--- src/rtl/hilo_mult_ctrl.sv ---
// HI/LO multiply issue/writeback controller: feeds an external pipelined unsigned
// multiplier with operand magnitudes, waits out its latency, then sign-corrects into HI/LO.
module hilo_mult_ctrl #(
  parameter int unsigned MUL_LATENCY = 2
) (
  input  logic        clk,
  input  logic        reset_n,
  input  logic        op_valid,
  output logic        op_ready,
  input  logic [2:0]  op_code,
  input  logic [31:0] op_a,
  input  logic [31:0] op_b,
  output logic [31:0] mul_a,
  output logic [31:0] mul_b,
  input  logic [63:0] mul_r,
  output logic        busy,
  output logic [31:0] hi,
  output logic [31:0] lo
);

  localparam logic [1:0] S_IDLE = 2'd0;
  localparam logic [1:0] S_WAIT = 2'd1;
  localparam logic [1:0] S_WB   = 2'd2;

  localparam logic [2:0] OP_MULT  = 3'd0;
  localparam logic [2:0] OP_MULTU = 3'd1;
  localparam logic [2:0] OP_MTHI  = 3'd2;
  localparam logic [2:0] OP_MTLO  = 3'd3;

  localparam logic [1:0] CNT_LAST = 2'(MUL_LATENCY - 1);

  logic [1:0]  state_q, state_d;
  logic [1:0]  cnt_q, cnt_d;
  logic        neg_q, neg_d;
  logic [31:0] mul_a_q, mul_a_d;
  logic [31:0] mul_b_q, mul_b_d;
  logic [31:0] hi_q, hi_d;
  logic [31:0] lo_q, lo_d;

  logic        accept;
  logic [31:0] abs_a;
  logic [31:0] abs_b;
  logic [63:0] prod_fix;

  assign op_ready = reset_n && (state_q == S_IDLE);
  assign accept   = op_valid && op_ready;
  assign busy     = (state_q != S_IDLE);

  // 0x80000000 negates to itself, which is the correct unsigned magnitude.
  assign abs_a    = op_a[31] ? (~op_a + 32'd1) : op_a;
  assign abs_b    = op_b[31] ? (~op_b + 32'd1) : op_b;
  assign prod_fix = neg_q ? (~mul_r + 64'd1) : mul_r;

  always_comb begin
    state_d = state_q;
    cnt_d   = cnt_q;
    neg_d   = neg_q;
    mul_a_d = mul_a_q;
    mul_b_d = mul_b_q;
    hi_d    = hi_q;
    lo_d    = lo_q;
    case (state_q)
      S_IDLE: begin
        if (accept) begin
          case (op_code)
            OP_MULT: begin
              mul_a_d = abs_a;
              mul_b_d = abs_b;
              neg_d   = op_a[31] ^ op_b[31];
              cnt_d   = 2'd0;
              state_d = S_WAIT;
            end
            OP_MULTU: begin
              mul_a_d = op_a;
              mul_b_d = op_b;
              neg_d   = 1'b0;
              cnt_d   = 2'd0;
              state_d = S_WAIT;
            end
            OP_MTHI: hi_d = op_a;
            OP_MTLO: lo_d = op_a;
            default: ;
          endcase
        end
      end
      S_WAIT: begin
        cnt_d = cnt_q + 2'd1;
        if (cnt_q == CNT_LAST) begin
          state_d = S_WB;
        end
      end
      S_WB: begin
        hi_d    = prod_fix[63:32];
        lo_d    = prod_fix[31:0];
        state_d = S_IDLE;
      end
      default: state_d = S_IDLE;
    endcase
  end

  always_ff @(posedge clk) begin
    if (!reset_n) begin
      state_q <= S_IDLE;
      cnt_q   <= 2'd0;
      neg_q   <= 1'b0;
      mul_a_q <= 32'd0;
      mul_b_q <= 32'd0;
      hi_q    <= 32'd0;
      lo_q    <= 32'd0;
    end else begin
      state_q <= state_d;
      cnt_q   <= cnt_d;
      neg_q   <= neg_d;
      mul_a_q <= mul_a_d;
      mul_b_q <= mul_b_d;
      hi_q    <= hi_d;
      lo_q    <= lo_d;
    end
  end

  assign mul_a = mul_a_q;
  assign mul_b = mul_b_q;
  assign hi    = hi_q;
  assign lo    = lo_q;

endmodule

--- config.mk ---
export PLATFORM = asap7
export DESIGN_NAME = hilo_mult_ctrl
export DESIGN_NICKNAME = d
export VERILOG_FILES = /design/src/rtl/hilo_mult_ctrl.sv
export SDC_FILE = /design/constraint.sdc
export NUM_CORES = 1
export LEC_CHECK = 0
export ABC_AREA = 1
export BUFFER_PORTS_ARGS = -buffer_cell BUFx2_ASAP7_75t_R
export CAP_MARGIN = 20
export CORE_UTILIZATION = 50
export CORNER = WC
export DETAILED_ROUTE_END_ITERATION = 8
export PLACE_DENSITY = 0.75
export SETUP_SLACK_MARGIN = 15.0
export SYNTH_ARGS = -nofsm -noshare
export SYNTH_HDL_FRONTEND = slang
export SYNTH_SLANG_ARGS = --single-unit
--- constraint.sdc ---
# times in ps, capacitances in fF
create_clock -name clk -period 980 [get_ports clk]
set_clock_uncertainty 5 [all_clocks]
set_input_delay 196 -clock clk [delete_from_list [all_inputs] [get_ports clk]]
set_output_delay 196 -clock clk [all_outputs]
set_load 1 [all_outputs]
==> flow_metrics.tcl, run 1 <==
set metrics [dict create \
    status "complete, no violations" \
    grt_max_degree 77 \
    cts_sinks 133 \
    rsz0062_at_grt "no" \
    final_cell_mix "BUFx2, INVx1, NOR2x1" \
    p_sw_uw 102.3 \
    comb_power_share 0.231 \
    start_kind "input pin" \
    ctsLongestPathBuffers 2 \
    p_int_uw 244.6 \
    numCtsBuffers 17 \
    synthesis.area_um2 162.6 \
    postCtsSetupBuffers 0 \
    gr-usage-all-layers 0.1249 \
    dp_cells 1804 \
    coreArea_um2 320.4 \
    tightest_slew_ps 256.1 \
    crit_required_ps 1068 \
    cts_tree "done" \
    h-tree-depth 4 \
    leakage_uw 2.375 \
    slew_violations 0 \
    setup_viol 0 \
    place.gp.congestion 0.5811 \
    crit_arrival_ps 748 \
    drc 0 \
    seq_power_share 0.389 \
    layout_commonest_cell "BUFx2" \
    clk_pin_slew_ps 23 \
    hp-class "reg -> reg" \
    finalCriticalPeriod_ps 659.2 \
    dpl.hpwl_um 3409 \
    ant_nets 0 \
    drt_first_pass_iters 4 \
    drtIter0Drc 236 \
    worstSetupStartpoint "reset_n" \
    synth_seq_cells 133 \
    avgSynthCellArea_um2 0.1106 \
    ctsHoldBuffers 0 \
    max-vdd-ir-drop_uv 1096 \
    synth_nets 1604 \
    grt.overflow.total 0 \
    ios 264 \
    grt_pass1_wl_um 6356 \
    die_area_um2 401.2 \
    power_density_mw_per_mm2 1878 \
    row_count 66 \
    relSlewSlack 0.1998 \
    start_util 0.5073 \
    finalHoldViolations 0 \
    portBuffers 263 \
    cts_resized 0 \
    netSwitchingFraction 0.2929 \
    drt_wl_total_um 4176 \
    p_clk_frac 0.380 \
    endpoint_kind "register" \
    timing.fmax_mhz 1517 \
    vias_per_cell 7.207 \
    final.setup.tns_ps 0 \
    grt_pass1_vias 11970 \
    synthFlopType "DFFHQNx1" \
    fin_ws_ps 320.8 \
    drive_gt1_frac 0.3429 \
    dr_total_vias 13230 \
    hp-start "lo[3]" \
    crit_fanout 33 \
    diodes 0 \
    synthArstFlopShare 0 \
    crit_type "in -> reg" \
    yosysWarnings 1 \
    dp_slack_ps 224.6 \
    die_y_um 20.03 \
    fin_nets 1825 \
    stdcell_count 1835 \
    synth_cells 1470 \
    r2r_start "state_q[0]" \
    fin_crit_sh 0.6726 \
    die_width_um 20.03 \
    yosysUniqueCellTypes 35 \
    clk_latency_ps 125 \
    cts_root_buffer "BUFx4" \
    yosysSeqAreaShare 0.2386 \
    area_delta_synth_final_pct 14.41 \
    max_cap_viol_count 0 \
    wire_per_inst_um 2.276 \
]
## cells by family (layout without fill, tap and decap cells)
logic type	count (synthesis)	after routing	share of synthesized area
buffers and inverters	295	528	0.09768
XOR/XNOR	57	57	0.05624
AO/OA/AOI/OAI	511	511	0.3336
flip-flops	133	133	0.2386
AND/OR/NAND/NOR	474	474	0.2739
## registers in the layout, indices dropped and copies added, names as in the netlist
| register | flops |
|---|---|
| state_q | 2 |
| mul_b | 32 |
| hi | 32 |
| lo | 32 |
| mul_a | 32 |
| neg_q | 1 |
| cnt_q | 2 |
## path summary, 6_finish.rpt
| path | slack (ps) | endpoint | cells past startpoint |
|---|---|---|---|
| max | 321 | lo[12] | 9 |
| max reg2reg | 379 | lo[12] | 8 |
| min | 86 | lo[3] | 1 |
| min reg2reg | 86 | lo[3] | 1 |
## through the flow
stage | power, uW | area (um2) | utilization | hold WS [ps]
after detailed placement | 220.5 | 180.5 | 0.5632 | 80.40
after global placement | 219.8 | 180.5 | 0.5632 | 81.07
after CTS | 350.0 | 186.0 | 0.5804 | 85.63
after floorplan | 196.7 | 162.6 | - | 77.62
final | 349.3 | 186.0 | 0.5804 | 86.25
after global routing | 358.1 | 186.0 | 0.5804 | 87.85
## layer usage
metal / GRT usage / wire length, um / up-vias
M1: - / - / 5191
M2: 0.2958 / 1589 / 6986
M3: 0.2434 / 1949 / 877
M4: 0.02876 / 439 / 171
M5: 0.04088 / 198 / 0
M6: 0 / 0 / 0
M7: 0 / 0 / -
## critical path: stages
cell and delay [ps]:
BUFx2 69, INVx3 92, NOR2x2 33, AND2x4 37, NOR2x2 21, NOR2x2 90, INVx3 102, AO21x1 59
AOI21x1 21
## synth_stat cells (27+ instances only)
cell type	instances	area [um2]
INVx1	221	9.667
NOR2x1	187	16.36
OA21x2	162	16.53
NAND2x1	147	12.86
DFFHQNx1	133	38.78
AO21x1	131	11.46
AOI21x1	129	15.05
OAI21x1	75	8.748
XOR2x2	50	8.019
BUFx2	47	3.426
AND3x1	40	3.499
NAND3x1	27	4.330
## power by group through the flow
| stage | logic, uW | registers (uW) | clock network (uW) |
|---|---|---|---|
| CTS | 80.7 | 136 | 134 |
| detailed placement | 80.5 | 140 | 0 |
| global route | 84.5 | 136 | 138 |
| floorplan | 57.2 | 140 | 0 |
| finish | 80.8 | 136 | 133 |
| global placement | 79.8 | 140 | 0 |
## area by class of cell
| cell class | count | area, um2 |
|---|---|---|
| fill | 1853 | 134.5 |
| tap | 132 | 3.849 |
| sequential | 133 | 38.80 |
| clock inverter | 11 | 1.283 |
| inverter | 226 | 10.12 |
| timing repair buffer | 271 | 19.83 |
| clock buffer | 20 | 4.214 |
| multi-input combinational | 1042 | 107.9 |
Power figures use the tool's default switching activity.
==> run 2, diff against run 1 <==
==> constraint.sdc (replaced) <==
# times in ps, capacitances in fF
create_clock -name clk -period 655 [get_ports clk]
set_clock_uncertainty 5 [all_clocks]
set_input_delay 131 -clock clk [delete_from_list [all_inputs] [get_ports clk]]
set_output_delay 131 -clock clk [all_outputs]
set_load 1 [all_outputs]
==> run 2 against run 1 <==
Against the previous run: sequential power grew 49%; clock power grew 59%; register-to-register slack lost 210 ps; utilization grew 0.22 points; non-clock buffer count grew 4; critical path type is now reg -> out.
==> flow_metrics.tcl, run 2 (same netlist as run 1, synthesis figures left out) <==
set metrics [dict create \
    r2r_setup_slack_ps 169 \
    final_cell_area_um2 186.7 \
    gr-usage-all-layers 0.1268 \
    relSlewSlack 0.1752 \
    status "complete, no violations" \
    crit_type "reg -> out" \
    placedInstanceArea_um2 181.1 \
    start_util 0.5073 \
    fin_crit_sh 0.7427 \
    worstSetupStartpoint "state_q[1]" \
    path_cells "NAND2x2 > NOR2x2 > BUFx2" \
    max_cap_viol_count 0 \
    drt_wl_total_um 4243 \
    crit_required_ps 519 \
    coreArea_um2 320.4 \
    die_width_um 20.03 \
    die_y_um 20.03 \
    cts_root_buffer "BUFx4" \
    fin_nets 1829 \
    grt_pass1_vias 12330 \
    crit_arrival_ps 350 \
    critPathBufInv 1 \
    finalHoldViolations 0 \
    numCtsBuffers 17 \
    grt_max_degree 79 \
    ctsLongestPathBuffers 2 \
    r2r_start "neg_q" \
    cts_sinks 133 \
    clk_pin_slew_ps 23 \
    start_kind "register" \
    cts_resized 0 \
    final_cell_mix "BUFx2, INVx1, NOR2x1" \
    ant_nets 0 \
    rsz0062_at_grt "no" \
    drtIter0Drc 225 \
    ios 264 \
    power_density_mw_per_mm2 2868 \
    cpPeakStageDelay_ps 109 \
    slew_violations 0 \
    drive_gt1_frac 0.3445 \
    crit_fanout 5 \
    h-tree-depth 4 \
    vias_per_cell 7.308 \
    row_count 66 \
    setup_viol 0 \
    endpoint_kind "output pin" \
    clk_latency_ps 126 \
    drt_first_pass_iters 4 \
    dpl.hpwl_um 3398 \
    dr_total_vias 13440 \
    final.setup.tns_ps 0 \
    area_delta_synth_final_pct 14.85 \
    postCtsSetupBuffers 0 \
    hp-start "op_b[30]" \
    stdcell_count 1839 \
    grt_pass1_wl_um 6457 \
    cts_tree "done" \
    max-vdd-ir-drop_uv 1661 \
    die_area_um2 401.2 \
    dp_cells 1808 \
    cp_num_cells 3 \
    grt.overflow.total 0 \
    ff2ff_path_depth 6 \
    tightest_slew_ps 263.9 \
    drc 0 \
    portBuffers 263 \
    timing.fmax_mhz 2056 \
    crit_slowest_cell "DFFHQNx1" \
    leakage_uw 2.401 \
    diodes 0 \
    wire_per_inst_um 2.307 \
    layout_commonest_cell "BUFx2" \
    place.gp.congestion 0.5957 \
    fin_worst_hold_slack_ps 38.99 \
    finalCriticalPeriod_ps 486.5 \
    hp-class "in -> reg" \
    ctsHoldBuffers 0 \
    worstHoldPathCells 3 \
    crit_family "flip-flops" \
]
-- run 2: where the power goes --
part | switching [uW] | total [uW] | internal [uW]
Sequential | 3.16 | 203 | 199
Combinational | 65.7 | 120 | 52.6
Clock | 82.3 | 212 | 130
Total | 151 | 535 | 382
-- run 2: final timing paths --
| kind | end |
|---|---|
| worst min register to register | mul_b[1] |
| worst min-delay path | mul_b[30] |
| worst max-delay path | op_ready |
| worst max register to register | lo[29] |
-- run 2: stage by stage --
step / util / total power [uW] / setup slack [ps]
final: 0.5826 / 535.4 / 168.5
after global routing: 0.5826 / 548.8 / 151.0
after CTS: 0.5826 / 536.3 / 165.8
after detailed placement: 0.5650 / 329.1 / 85.87
after global placement: 0.5650 / 328.2 / 92.87
after floorplan: - / 293.3 / 195.0
-- run 2: area by class of cell --
class / instances / area, um2
multi-input cells: 1042 / 107.9
repair buffers: 275 / 20.40
clock buffers: 23 / 4.972
inverters: 226 / 10.12
well taps: 132 / 3.849
fillers: 1839 / 133.7
flip-flops and latches: 133 / 38.80
clock inverters: 8 / 0.6707
-- run 2: layer usage --
layer | up-vias | routed length [um] | track usage
M7 | - | 0 | 0
M6 | 0 | 0 | 0
M5 | 2 | 173 | 0.03766
M4 | 168 | 499 | 0.03870
M3 | 898 | 1990 | 0.2477
M2 | 7172 | 1580 | 0.2943
M1 | 5199 | - | -
-- run 2: worst reg2reg max path: cells and delay by family (launching register included) --
kind                   cells  stage delay, ps
XOR/XNOR                   1              56
buffers and inverters      2             174
AND/OR/NAND/NOR            1              16
AO/OA/AOI/OAI              2              89
flip-flops                 1             125
==> run 3, diff against run 2 <==
--- a/config.mk
+++ b/config.mk
@@ -11,7 +11,7 @@
 export CORE_UTILIZATION = 50
 export CORNER = WC
 export DETAILED_ROUTE_END_ITERATION = 8
-export PLACE_DENSITY = 0.75
+export PLACE_DENSITY = 0.78
 export SETUP_SLACK_MARGIN = 15.0
 export SYNTH_ARGS = -nofsm -noshare
 export SYNTH_HDL_FRONTEND = slang
==> constraint.sdc (replaced) <==
# times in ps, capacitances in fF
create_clock -name clk -period 430 [get_ports clk]
set_clock_uncertainty 5 [all_clocks]
set_input_delay 86 -clock clk [delete_from_list [all_inputs] [get_ports clk]]
set_output_delay 86 -clock clk [all_outputs]
set_load 1 [all_outputs]
==> run 3 against run 2 <==
Against the previous run: the flow now finishes with violations (setup timing); register-to-register slack worse by 170 ps; global-route usage is 0.33 points higher; non-clock buffer count is 146 higher; clock power is 46% higher; count of clock-buffer cells in the layout is 2 higher; sequential power is 52% higher; first-iteration DRC count is 0.89% lower; sequential share of layout area is 1.4 points lower; critical path type is now reg -> reg; largest cell class unchanged.
==> flow_metrics.tcl, run 3 (same netlist as run 1, synthesis figures left out) <==
set metrics [dict create \
    row_count 66 \
    finalHoldViolations 0 \
    ant_nets 0 \
    die_width_um 20.03 \
    grt_pass1_wl_um 6663 \
    p_total_uw 819.7 \
    tightest_slew_ps 247.2 \
    dr_total_vias 14070 \
    fin_ws_ps -2.515 \
    wl_m2_um 1561 \
    h-tree-depth 4 \
    power_density_mw_per_mm2 4088 \
    grt_pass1_vias 12860 \
    grt.overflow.total 0 \
    rsz0062_at_grt "yes" \
    timing.fmax_mhz 2312 \
    dpl.hpwl_um 3592 \
    crit_arrival_ps 519 \
    cts_root_buffer "BUFx4" \
    place.gp.congestion 0.5984 \
    drt_wl_total_um 4410 \
    hp-class "in -> reg" \
    layout_commonest_cell "BUFx2" \
    coreArea_um2 320.4 \
    crit_required_ps 517 \
    cts_tree "done" \
    violations "setup timing" \
    wire_per_inst_um 2.221 \
    cts_sinks 133 \
    gr-usage-all-layers 0.1302 \
    fin_crit_sh 1.006 \
    vias_per_cell 7.086 \
    endpoint_kind "register" \
    relSlewSlack 0.2276 \
    fin_nets 1975 \
    grt_max_degree 79 \
    leakage_uw 2.736 \
    placedInstanceArea_um2 191.4 \
    ctsLongestPathBuffers 2 \
    max_cap_viol_count 0 \
    start_kind "register" \
    drive_gt1_frac 0.3981 \
    drc 0 \
    drt_first_pass_iters 4 \
    start_util 0.5073 \
    fillers 1728 \
    final_cell_area_um2 200.5 \
    diodes 0 \
    setup_viol 5 \
    drtIter0Drc 223 \
    final_cell_mix "BUFx2, INVx1, NOR2x1" \
    crit_type "reg -> reg" \
    stdcell_count 1986 \
    die_y_um 20.03 \
    numCtsBuffers 17 \
    wl_m4_um 590 \
    portBuffers 263 \
    m3_length_um 2086 \
    status "finished with violations" \
    area_delta_synth_final_pct 23.35 \
    clk_latency_ps 125 \
    die_area_um2 401.2 \
    ios 264 \
    slew_violations 0 \
    max-vdd-ir-drop_uv 2737 \
    clk_pin_slew_ps 24 \
    dp_cells 1929 \
    finalCriticalPeriod_ps 432.5 \
    crit_fanout 28 \
]
-- run 3: changes by cell type in the layout (fill, tap and decap cells not counted), moves of 2 or more --
cell,before,now
BUFx2,267,374
BUFx6f,2,21
BUFx3,2,13
BUFx12f,0,7
BUFx4f,1,7
INVx3,10,6
INVx6,0,4
BUFx5,4,1
INVx5,3,1
-- run 3: critical path, cell delays in order, from the launching register on --
cell and delay, ps:
DFFHQNx1 102, NAND2x2 27, NOR2x2 19, BUFx2 30
AND2x4 30, NOR2x2 21, NOR2x2 44, INVx6 41
BUFx6f 45, AOI221x1 26
-- run 3: worst paths after layout --
check | startpoint | to | slack, ps | cells after the start
max | state_q[0] | lo[8] | -3 | 9
max reg2reg | state_q[0] | lo[8] | -3 | 9
min reg2reg | cnt_q[0] | cnt_q[0] | 82 | 1
min | mul_r[44] | hi[12] | 6 | 3
-- run 3: layout make-up --
type | instances | area (um2) | area share
clock buffer | 25 | 4.753 | 0.02371
clock inverter | 7 | 0.6707 | 0.003345
inverter | 226 | 10.18 | 0.05076
multi-input combinational | 1042 | 108.0 | 0.5388
sequential | 133 | 38.80 | 0.1935
tap | 132 | 3.849 | 0.01920
timing repair buffer | 421 | 34.23 | 0.1707
-- run 3: repair_timing --
item,in CTS,in global routing
setup buffers,2,3
hold endpoints to repair,9,4
setup endpoints to repair,45,107
pin swaps,3,5
hold buffers,9,4
cloned,2,5
gates resized for setup,10,29
-- run 3: layer usage --
layer / up-vias / global-route usage / part of all wire
M2: 7354 / 0.3013 / 0.35
M6: 0 / 0 / 0
M4: 175 / 0.03802 / 0.13
M1: 5492 / - / -
M5: 0 / 0.03514 / 0.039
M7: - / 0 / 0
M3: 1051 / 0.2587 / 0.47
-- run 3: power breakdown --
part | leakage (uW) | switching (uW) | internal [uW] | total, uW
clock | 0.108 | 125 | 184 | 309
sequential | 0.343 | 4.85 | 304 | 309
combinational | 2.29 | 105 | 93.8 | 201
total | 2.74 | 235 | 582 | 820
-- run 3: per-stage QoR --
stage / hold WS [ps] / TNS [ps] / worst slack, ps / utilization
4_1_cts: 0.4683 / -22.10 / -6.789 / 0.6185
3_5_place_dp: 80.56 / -50.20 / -4.191 / 0.5974
6_report: 5.599 / -6.592 / -2.515 / 0.6257
2_1_floorplan: 77.62 / 0 / 16.80 / -
3_3_place_gp: 80.41 / -3.792 / -1.548 / 0.5974
5_1_grt: 0.3344 / -305.5 / -13.80 / 0.6257
